==> src/rtl/cpu_pkg.sv <==
// Shared CPU definitions: fetch-state encoding and default word geometry.
package cpu_pkg;

   localparam int DATA_W_DEF  = 16;
   localparam int IMM_BIT_DEF = 15;

   typedef enum logic [1:0] {
      ST_IDLE      = 2'd0,
      ST_FETCH_OP  = 2'd1,
      ST_FETCH_IMM = 2'd2,
      ST_HOLD      = 2'd3
   } fetch_state_t;

endpackage

==> src/rtl/instruction_fetch.sv <==
// Instruction fetch: reads one- or two-word instructions at pc_in and holds them until the decoder accepts.
// Valid 1 cycle after FETCH_OP with a zero-wait memory (2 for two-word); ir_ready low holds HOLD indefinitely.
module instruction_fetch
   import cpu_pkg::*;
#(
   parameter int DATA_W  = DATA_W_DEF,
   parameter int IMM_BIT = IMM_BIT_DEF
) (
   input  logic              clk,
   input  logic              r,
   input  logic [DATA_W-1:0] pc_in,
   output logic              pc_oe,
   output logic              pc_e,
   output logic              mem_req,
   output logic [DATA_W-1:0] mem_addr,
   input  logic              mem_ack,
   input  logic [DATA_W-1:0] mem_data,
   input  logic              flush,
   output logic [DATA_W-1:0] ir_out,
   output logic [DATA_W-1:0] imm_out,
   output logic              ir_valid,
   input  logic              ir_ready
);

   fetch_state_t state, state_nxt;
   logic         ld_ir;
   logic         ld_imm;

   always_ff @(posedge clk) begin
      if (r) begin
         state   <= ST_IDLE;
         ir_out  <= '0;
         imm_out <= '0;
      end else begin
         state <= state_nxt;
         if (ld_ir) begin
            ir_out  <= mem_data;
            imm_out <= '0;
         end
         if (ld_imm) begin
            imm_out <= mem_data;
         end
      end
   end

   // A word is consumed only when acked without a concurrent flush or reset.
   always_comb begin
      state_nxt = state;
      pc_oe     = 1'b0;
      pc_e      = 1'b0;
      mem_req   = 1'b0;
      mem_addr  = '0;
      ir_valid  = 1'b0;
      ld_ir     = 1'b0;
      ld_imm    = 1'b0;
      case (state)
         ST_IDLE: begin
            state_nxt = ST_FETCH_OP;
         end
         ST_FETCH_OP: begin
            mem_req  = 1'b1;
            pc_oe    = 1'b1;
            mem_addr = pc_in;
            if (flush) begin
               state_nxt = ST_FETCH_OP;
            end else if (mem_ack) begin
               pc_e      = ~r;
               ld_ir     = 1'b1;
               state_nxt = mem_data[IMM_BIT] ? ST_FETCH_IMM : ST_HOLD;
            end
         end
         ST_FETCH_IMM: begin
            mem_req  = 1'b1;
            pc_oe    = 1'b1;
            mem_addr = pc_in;
            if (flush) begin
               state_nxt = ST_FETCH_OP;
            end else if (mem_ack) begin
               pc_e      = ~r;
               ld_imm    = 1'b1;
               state_nxt = ST_HOLD;
            end
         end
         ST_HOLD: begin
            ir_valid = 1'b1;
            if (flush || ir_ready) begin
               state_nxt = ST_FETCH_OP;
            end
         end
         default: begin
            state_nxt = ST_IDLE;
         end
      endcase
   end

endmodule

==> config.mk <==
export PLATFORM = ihp-sg13g2
export DESIGN_NAME = instruction_fetch
export DESIGN_NICKNAME = d
export VERILOG_FILES = /design/src/rtl/cpu_pkg.sv /design/src/rtl/instruction_fetch.sv
export SDC_FILE = /design/constraint.sdc
export NUM_CORES = 1
export LEC_CHECK = 0
export CAP_MARGIN = 20
export CORE_UTILIZATION = 50
export CTS_CLUSTER_DIAMETER = 30
export DETAILED_ROUTE_END_ITERATION = 8
export DONT_BUFFER_PORTS = 1
export GPL_TIMING_DRIVEN = 1
export HOLD_SLACK_MARGIN = 0.12
export PLACE_DENSITY = 0.69
export SLEW_MARGIN = 0
export SYNTH_ARGS = -nofsm -noshare
export SYNTH_HDL_FRONTEND = slang
export SYNTH_SLANG_ARGS = --single-unit
==> constraint.sdc <==
create_clock -name clk -period 1.3 [get_ports clk]
set_input_delay 0.325 -clock clk [delete_from_list [all_inputs] [get_ports clk]]
set_output_delay 0.325 -clock clk [all_outputs]
set_load 0.01 [all_outputs]
# Yosys cells after proc, flatten, opt, wreduce, memory -nomap -nowiden
# Cells that the tools add are included.
dict set report op_classes {
  addsub 0
  n_mul 0
  div_mod_pow 0
  order_cmp 0
  n_eq_ne 6
  shifts 0
  n_mux 19
  n_bitwise 1
  reduce_logical 5
}
# cell n
set ops {}
lappend ops {{16-bit two-way mux} 3}
lappend ops {{1-bit two-way mux} 10}
lappend ops {{2-bit two-way mux} 5}
lappend ops {{2-bit case mux with 4 select lines} 1}
lappend ops {{3-bit != test (second input constant)} 2}
lappend ops {{2-bit equality test (second input constant)} 2}
lappend ops {{3-bit AND reduction} 1}
lappend ops {{2-bit by 1-bit equality test with 1-bit output (second input constant)} 1}
lappend ops {{2-bit logical NOT} 1}
lappend ops {{2-bit != test (second input constant)} 1}
lappend ops {{2-bit nonzero test} 1}
lappend ops {{2-bit OR reduction} 1}
lappend ops {{1-bit logical OR} 1}
lappend ops {{1-bit inverter} 1}
dict set report totals {
  register_bits 34
  latch_bits 0
  ram_bits 0
  mem_bits_ro 0
  input_bits 37
  output_inout_bits 52
  word_cells 34
  mem_count 0
}

# Longest topological paths before layout
# Gate-level depths: netlist of run 1.
dict set report depth {
  depth_word 5
  mapped_depth 5
  mapped_depth_nobuf 3
}

# Worst setup path before layout of run 1
# OpenSTA, ideal clock, no wires.
dict set report synth_timing {
  kind {register to output}
  startpoint {reg state[0]}
  endpoint {out mem_addr[10]}
  arrival_time_ns 0.839
  required_ns 0.975
  setup_slack_ns 0.136
  stages_incl_launch_ff 4
  path_buffers 1
  path_cell_list {dfrbpq_1 xor2_1 buf_1 and2_1}
}
dict set report synth_between {
  elab_chain_len 3
  word_cells_on_any_way 4
  cone_classes {eq/ne (2); mux (1); reduce/logical (1)}
}
# item line
set synth_rtl {}
lappend synth_rtl {{from (decl)} instruction_fetch.sv:25} ;# fetch_state_t state, state_nxt;
lappend synth_rtl {{from (signal assigned)} instruction_fetch.sv:35} ;# state <= state_nxt;
lappend synth_rtl {{2-bit equality test or 2-bit by 1-bit equality test with 1-bit output (tied branches)} instruction_fetch.sv:56} ;# case (state)
lappend synth_rtl {{2-bit OR reduction (no source line) *} --}
lappend synth_rtl {{16-bit two-way mux *} instruction_fetch.sv:56}
lappend synth_rtl {{to (decl)} instruction_fetch.sv:15} ;# output logic [DATA_W-1:0] mem_addr,
# Every way passes the cells marked *; elsewhere a longest branch is shown, timed or not.

# Worst setup path after layout of run 1
dict set report layout_timing {
  startpoint {reg state[1]}
  endpoint {out mem_addr[14]}
}
# The elaborated chain is that of the path after synthesis.

==> flow_summary_export.csv, run 1 <==
group,metric,value,unit
run_status,outcome,"complete, no violations",
clock_tree,tritoncts,"done",
timing,hold_viol_final,0,
job,cap_violations,0,
yosys,syn_avg_cell_area,16.6,um2
yosys,ys_warn_count,1,
route,drt_iter0_markers,126,
placement,globalplace.congestion,0.538,
setup_path,startpoint,"state[1]$_SDFFE_PP0P_",
route,wl_metal3,3.00,mm
worst_hold_path,hold_depth,1,
clock_tree,hold_buffers,0,
setup_path,crit_path_start_kind,"flip-flop",
placement,port_buffers,0,
yosys,synth_cells,181,
setup_path,required,980,ps
yosys,synth_area_leader_cell,"dfrbpq_1",
yosys,synth_top_area_frac,0.555,
route,vias,1451,
route,drc,0,
layout,drive_gt1_frac,0.111,
timing,tns,0,ps
worst_hold_path,hold_path_class,"input port to flip-flop",
route,vias_per_cell,6.17,
grt,globalRoute.totalOverflow,0,
timing,min_period,1250,ps
floorplanning,die_h,112,um
clock_tree,htreeDepth,3,
floorplanning,coreArea,0.00581,mm2
yosys,synth-seq-cells,34,
power,power.density,604,mW/mm2
placement,hpwl,5.89,mm
floorplanning,tap_cells,0,
timing,drv_slew,0,
route,wl_per_cell,30.9,um
clock_tree,cts.clk_slew.worst_paths,40,ps
timing,drv_fanout,0,
floorplanning,ios,89,
clock_tree,clk_latency,220,ps
clock_tree,cts-root-buf,"buf_4",
timing,period_share,0.965,
grt,grt_start_max_net_pins,37,
route,drt-pass1-iter-count,4,
setup_path,crit_type,"flip-flop to output port",
floorplanning,initial_utilization,0.517,
power,ir_worst_vdd,3.92,mV
timing,clock.fmax,797,MHz
power,leakagePower,154,nW
route,antenna_left,0,
yosys,synth.distinct_cells,18,
timing,worst_pin_slew,261,ps
setup_path,cp.arrival,930,ps
layout,fill_cells,322,
floorplanning,die_x,112,um
route,routed_wl,7.25,mm
layout,fin_util,0.604,
floorplanning,dieArea,0.0127,mm2
timing,hold_slack,160,ps
route,wl_metal2,4.11,mm
yosys,netlist_top_cells_count,"34 x dfrbpq_1, 17 x and2_1, 17 x buf_1, 17 x inv_1",
setup_path,cp_max_fo,8,
yosys,synth_area,0.00300,mm2
grt,grt_pass1_vias,1378,
clock_tree,clockBufferDepth,2,
setup_path,critPathCaptureType,"output port",
clock_tree,numClockSinks,34,
setup_path,r2r_start,"state[1]$_SDFFE_PP0P_",
grt,grt_usage,0.0780,
yosys,synthTopCellsByArea,"dfrbpq_1 55%, a21o_1 6.8%, nor4_1 5.8%",
timing,finClkSkew,2.86,ps
worst_hold_path,hold_start,"r",
clock_tree,cts_buffers,9,
timing,slew_headroom,0.896,
yosys,synth_ff_type,"dfrbpq_1",
layout,diodes,0,
timing,setup_viol,0,
yosys,synth.most_common_cell,"dfrbpq_1",
floorplanning,num_rows,20,
grt,antenna_found_initial,0,
route,wl_metal4,137,um
yosys,synth_seq_area_share,0.555,
setup_path,reg2regPathDepth,5,
grt,grt_pass1_wl,10.4,mm
layout,syn_to_final_growth,16.8,%
layout,final_net_count,268,
metrics by stage:
step / cell area [um2] / worst slack, ps / power, mW / instances
floorplan: 3240 / 136 / 1.57 / 214
global placement: 3260 / 147 / 1.59 / 217
detailed placement: 3260 / 93.3 / 1.60 / 217
CTS: 3440 / 27.7 / 2.11 / 232
global route: 3510 / -5.28 / 2.19 / 235
finish: 3510 / 45.5 / 2.12 / 235
final timing paths:
path | end | slack [ps]
setup / recovery | mem_addr[14] | 50
hold / removal | ir_out[4]$_SDFFE_PP0P_ | 160
setup reg to reg | ir_out[8]$_SDFFE_PP0P_ | 220
hold reg to reg | ir_out[0]$_SDFFE_PP0P_ | 340
kinds of logic (layout without fill, tap and decap cells):
| kind of cell | after synthesis | after routing | synth area share |
|---|---|---|---|
| other | 1 | 34 | 0.00242 |
| flip-flops | 34 | 34 | 0.555 |
| XOR/XNOR | 1 | 1 | 0.00483 |
| AO/OA/AOI/OAI | 50 | 50 | 0.173 |
| AND/OR/NAND/NOR | 60 | 60 | 0.190 |
| buffers and inverters | 35 | 56 | 0.0749 |
area by class of cell:
type	count	area [um2]	area share
clock inverter	6	32.7	0.00931
multi-input combinational	111	1130	0.322
inverter	17	92.5	0.0264
tie	34	247	0.0704
sequential	34	1670	0.476
timing repair buffer	24	205	0.0585
clock buffer	9	131	0.0372
worst max-delay path, cell delays in order, from the launching register on:
cell	delay, ps
dfrbpq_2	210
xor2_1	140
buf_8	120
buf_4	110
and2_2	130
layer usage:
metal,track usage,part of all wire
Metal2,0.215,0.57
Metal3,0.110,0.41
Metal4,0,0.019
Metal5,0,0
registers in the layout (all words and copies together) (netlist names):
name	flops
imm_out	16
ir_out	16
state	2
cells in the final DEF (no fill, tap or decap), types with 4 or more instances in the layout:
master and n:
dfrbpq_1 32, tiehi 34, a21oi_1 16, and2_2 10, nand3_1 16, nor4_1 16
a21o_1 16, buf_1 21, o21ai_1 16, nor3_1 4, inv_1 23, and2_1 7
buf_4 11
what timing repair did:
action                     in CTS  in global routing
resized for setup               6                 14
setup endpoints to repair      17                 17
setup buffers                   0                  3
pin swaps                       0                  2
report_power, final:
group | total, mW | switching (mW) | internal (mW)
logic | 0.149 | 0.0964 | 0.0527
registers | 1.45 | 0.0149 | 1.44
clock network | 0.515 | 0.248 | 0.267
(Power assumes the default switching activity.)
==> run 2: changes to the inputs <==
Settings changed: MAX_ROUTING_LAYER set to Metal4.
==> run 2 against run 1 <==
Effect of this change:
- count of clock-buffer cells in the layout is the same
- non-clock buffer count is the same
- worst setup slack gained 0.84 ps
- sequential cell count is the same
- clock power is essentially flat
- sequential power is essentially flat
- clock skew grew 0.58 ps
- combinational power is essentially flat
- maximum frequency is essentially flat
- die area is the same
- critical path type unchanged
- largest cell class unchanged
==> flow_summary_export.csv, run 2 (synthesized netlist as in run 1, its figures left out) <==
group,metric,value,unit
route,routed_wl,7.26,mm
route,drt_iter0_markers,125,
setup_path,crit_type,"flip-flop to output port",
clock_tree,cts.clk_slew.worst_paths,40,ps
floorplanning,num_rows,20,
floorplanning,ios,89,
layout,final-seq-area,0.00167,mm2
layout,design_area,0.00351,mm2
setup_path,required,980,ps
power,power,2.12,mW
floorplanning,die_x,112,um
setup_path,critPathCaptureType,"output port",
clock_tree,hold_buffers,0,
layout,multi_input_area,0.00113,mm2
timing,worst_pin_slew,260,ps
setup_path,r2r_slack,230,ps
clock_tree,cts_buffers,9,
route,drt-pass1-iter-count,4,
setup_path,cp_top_family,"buffers and inverters",
layout,final_net_count,268,
worst_hold_path,hold_start,"flush",
power,power.density,605,mW/mm2
power,leakagePower,154,nW
route,antenna_left,0,
layout,syn_to_final_growth,16.8,%
grt,grt_pass1_wl,10.3,mm
timing,hold_slack,161,ps
floorplanning,die_h,112,um
layout,layout_common_cells,"34 x tiehi, 32 x dfrbpq_1, 23 x inv_1",
job,cap_violations,0,
timing,slew_headroom,0.896,
clock_tree,clk_latency,220,ps
timing,min_period,1250,ps
floorplanning,dieArea,0.0127,mm2
setup_path,r2r-end,"ir_out[8]$_SDFFE_PP0P_",
timing,clock.fmax,798,MHz
worst_hold_path,hold_depth,1,
setup_path,reg2regPathDepth,5,
floorplanning,initial_utilization,0.517,
layout,fill_cells,322,
timing,finClkSkew,3.44,ps
clock_tree,htreeDepth,3,
route,wl_metal3,3.01,mm
grt,globalRoute.totalOverflow,0,
route,dr.max_layer_used,"Metal4",
layout,final_common_cell,"tiehi",
layout,diodes,0,
power,ir_worst_vdd,3.93,mV
timing,setup_viol,0,
route,wl_metal2,4.12,mm
placement,dpl-instance-area,0.00326,mm2
placement,port_buffers,0,
route,vias_per_cell,6.10,
route,wl_metal4,130,um
layout,stdcell_count,235,
floorplanning,tap_cells,0,
clock_tree,clockBufferDepth,2,
placement,hpwl,5.89,mm
timing,hold_viol_final,0,
setup_path,path_buf_inv,2,
floorplanning,coreArea,0.00581,mm2
grt,grt_start_max_net_pins,37,
grt,antenna_found_initial,0,
clock_tree,numClockSinks,34,
grt,grt_usage,0.109,
route,vias,1434,
worst_hold_path,hold_path_class,"input port to flip-flop",
timing,period_share,0.964,
clock_tree,cts-root-buf,"buf_4",
setup_path,cp.arrival,930,ps
timing,drv_fanout,0,
route,drc,0,
setup_path,max_stage_delay,210,ps
setup_path,cp_max_fo,8,
timing,drv_slew,0,
run_status,outcome,"complete, no violations",
route,wl_per_cell,30.9,um
placement,placedCellCount,217,
setup_path,worst_path_max_delay_cell,"dfrbpq_2",
placement,globalplace.congestion,0.674,
setup_path,crit_chain,"xor2_1 > buf_8 > buf_4 > and2_1",
layout,largestRegisters,"imm_out: 16 flops, ir_out: 16 flops, state: 2 flops",
grt,grt_pass1_vias,1392,
setup_path,crit_path_start_kind,"flip-flop",
layout,drive_gt1_frac,0.111,
worst_hold_path,hold-path-endpoint,"state[1]$_SDFFE_PP0P_",
clock_tree,tritoncts,"done",
setup_path,r2r_start,"state[1]$_SDFFE_PP0P_",
run 2: cell counts in the layout (fill, tap and decap cells not counted):
No cell type changed its count.
run 2: metal layers:
| layer | global-route usage | up-vias |
|---|---|---|
| Metal2 | 0.214 | 683 |
| Metal5 | - | - |
| Metal4 | 0 | 0 |
| Metal1 | - | 721 |
| Metal3 | 0.111 | 30 |
run 2: what timing repair did:
item	in CTS	in global routing
endpoints found under the setup margin	17	17
gates cloned	0	0
gates resized for setup	6	14
pin swaps	0	2
setup buffers	0	3
run 2: where the power goes:
group / internal [mW] / switching [mW]
registers: 1.44 / 0.0148
logic: 0.0527 / 0.0967
clock network: 0.267 / 0.250
total: 1.76 / 0.361
run 2: metrics by stage:
step                      TNS, ps   util  setup slack (ps)
after CTS                       0  0.593              27.7
after floorplan                 0      -               136
after detailed placement        0  0.562              93.3
after global routing        -10.7  0.604             -5.28
final                           0  0.604              46.3
after global placement          0  0.562               147
run 2: how the worst max path moves through the flow:
stage	depth (start not counted)	slack, ps	start	end
6_report	4	50	state[1]$_SDFFE_PP0P_	mem_addr[13]
5_1_grt	4	-5	state[0]$_SDFFE_PP0P_	mem_addr[14]
4_1_cts	4	30	state[1]$_SDFFE_PP0P_	mem_addr[5]
3_5_place_dp	4	90	state[0]$_SDFFE_PP0P_	mem_addr[5]
3_3_place_gp	4	150	state[1]$_SDFFE_PP0P_	mem_addr[6]
2_1_floorplan	3	140	state[0]$_SDFFE_PP0P_	mem_addr[10]
run 2: area by class of cell:
cell class                      instances  area share
Tie cell                               34      0.0704
Inverter                               17      0.0264
Clock inverter                          6     0.00931
Timing Repair Buffer                   24      0.0585
Multi-Input combinational cell        111       0.322
Clock buffer                            9      0.0372
Sequential cell                        34       0.476
==> run 3: changes to the inputs <==
Settings changed: CTS_BUF_LIST set to sg13g2_buf_8, PLACE_DENSITY 0.69 to 0.68.
==> run 3 against run 2 <==
Effect of this change:
- combinational power down 3%
- the run now ends with setup timing unresolved
- register-to-register slack worse by 110 ps
- total power up 14%
- critical endpoint is now mem_addr[8]
- critical path type unchanged
==> flow_summary_export.csv, run 3 (synthesized netlist as in run 1, its figures left out) <==
group,metric,value,unit
route,drt-pass1-iter-count,4,
layout,diodes,0,
clock_tree,clockBufferDepth,2,
worst_hold_path,hold_path_class,"input port to flip-flop",
setup_path,r2r_slack,120,ps
timing,layout_setup_ws,-33.9,ps
clock_tree,clk_latency,170,ps
grt,antenna_found_initial,0,
grt,grt_pass1_wl,10.4,mm
route,vias_per_cell,5.81,
power,leakagePower,154,nW
route,wl_per_cell,29.4,um
timing,hold_slack,216,ps
timing,min_period,1330,ps
layout,syn_to_final_growth,19.5,%
setup_path,required,980,ps
layout,fill_cells,318,
layout,final-seq-area,0.00167,mm2
route,antenna_left,0,
layout,layout_common_cells,"34 x tiehi, 32 x dfrbpq_1, 22 x inv_1",
worst_hold_path,hold-path-endpoint,"ir_out[12]$_SDFFE_PP0P_",
clock_tree,cts-root-buf,"buf_8",
placement,placedCellCount,219,
layout,fin_util,0.618,
setup_path,path_common_cell,"buf_2",
clock_tree,hold_buffers,0,
setup_path,reg2regPathDepth,6,
placement,place_ws,75.5,ps
job,cap_violations,0,
setup_path,cp_top_family,"buffers and inverters",
timing,tns,-472,ps
setup_path,r2r-end,"imm_out[13]$_SDFFE_PP0P_",
grt,grt_usage,0.110,
layout,multi_input_area,0.00113,mm2
power,ir_worst_vdd,4.12,mV
timing,period_share,1.03,
timing,drv_fanout,0,
grt,globalRoute.totalOverflow,0,
grt,grt_pass1_vias,1403,
placement,port_buffers,0,
setup_path,critPathCaptureType,"output port",
floorplanning,dieArea,0.0127,mm2
clock_tree,cts_buffers,9,
floorplanning,initial_utilization,0.517,
worst_hold_path,hold_depth,1,
setup_path,r2r_start,"state[0]$_SDFFE_PP0P_",
clock_tree,tritoncts,"done",
setup_path,cp.arrival,1010,ps
setup_path,worst_path_max_delay_cell,"xor2_1",
timing,finClkSkew,2.56,ps
floorplanning,tap_cells,0,
placement,hpwl,5.65,mm
placement,globalplace.congestion,0.683,
floorplanning,num_rows,20,
layout,final_net_count,269,
run_status,violations,"setup timing",
route,wl_metal3,2.78,mm
layout,stdcell_count,236,
setup_path,crit_chain,"xor2_1 > buf_2 > buf_2 > and2_2",
worst_hold_path,hold_start,"r",
setup_path,path_buf_inv,2,
route,routed_wl,6.95,mm
route,drt_iter0_markers,109,
timing,clock.fmax,750,MHz
run_status,outcome,"complete, but fails checks",
power,power.density,674,mW/mm2
route,vias,1370,
layout,final_common_cell,"tiehi",
timing,worst_pin_slew,257,ps
timing,slew_headroom,0.897,
timing,hold_viol_final,0,
timing,rsz0062_at_grt,"true",
route,drc,0,
timing,setup_viol,17,
setup_path,max_stage_delay,240,ps
clock_tree,htreeDepth,3,
route,wl_metal2,4.02,mm
clock_tree,numClockSinks,34,
timing,drv_slew,0,
route,wl_metal4,142,um
grt,grt_start_max_net_pins,37,
clock_tree,cts.clk_slew.worst_paths,30,ps
floorplanning,die_x,112,um
floorplanning,die_h,112,um
layout,largestRegisters,"imm_out: 16 flops, ir_out: 16 flops, state: 2 flops",
floorplanning,coreArea,0.00581,mm2
setup_path,cp_max_fo,8,
layout,drive_gt1_frac,0.136,
floorplanning,ios,89,
setup_path,crit_type,"flip-flop to output port",
setup_path,crit_path_start_kind,"flip-flop",
run 3: cell types whose count changed in the layout (fill, tap and decap cells not counted):
cell | before | now
buf_8 | 1 | 9
inv_2 | 0 | 1
inv_1 | 23 | 22
buf_2 | 0 | 7
buf_1 | 21 | 17
buf_4 | 11 | 1
run 3: area by class of cell:
type,count,share of cell area
clock buffers,9,0.0592
clock inverters,6,0.00910
inverters,17,0.0263
multi-input cells,111,0.315
flip-flops and latches,34,0.465
tie cells,34,0.0688
repair buffers,25,0.0561
run 3: how the worst max path moves through the flow:
| stage | from | end | cells after the start |
|---|---|---|---|
| floorplan | state[0]$_SDFFE_PP0P_ | mem_addr[10] | 3 |
| global placement | state[0]$_SDFFE_PP0P_ | mem_addr[0] | 4 |
| detailed placement | state[0]$_SDFFE_PP0P_ | mem_addr[5] | 4 |
| CTS | state[1]$_SDFFE_PP0P_ | mem_addr[8] | 4 |
| global route | state[0]$_SDFFE_PP0P_ | pc_e | 5 |
| finish | state[0]$_SDFFE_PP0P_ | mem_addr[8] | 4 |
run 3: metrics by stage:
| stage | area (um2) | power [mW] |
|---|---|---|
| final | 3590 | 2.42 |
| after global routing | 3590 | 2.50 |
| after CTS | 3580 | 2.43 |
| after detailed placement | 3280 | 1.60 |
| after global placement | 3280 | 1.59 |
| after floorplan | 3240 | 1.57 |
run 3: metal layers:
| layer | GRT usage | vias up | share of wire |
|---|---|---|---|
| Metal1 | - | 724 | - |
| Metal2 | 0.217 | 620 | 0.58 |
| Metal3 | 0.112 | 26 | 0.40 |
| Metal4 | 0.000383 | 0 | 0.020 |
| Metal5 | - | - | 0 |
run 3: repair_timing:
action	CTS	global route
pin swaps	2	2
setup buffers	2	0
setup endpoints to repair	17	25
resized for setup	15	4
hold endpoints to repair	0	0
run 3: power by group:
| part | internal (mW) | switching [mW] | total, mW |
|---|---|---|---|
| Clock | 0.521 | 0.296 | 0.817 |
| Sequential | 1.44 | 0.0128 | 1.46 |
| Combinational | 0.0500 | 0.0949 | 0.145 |
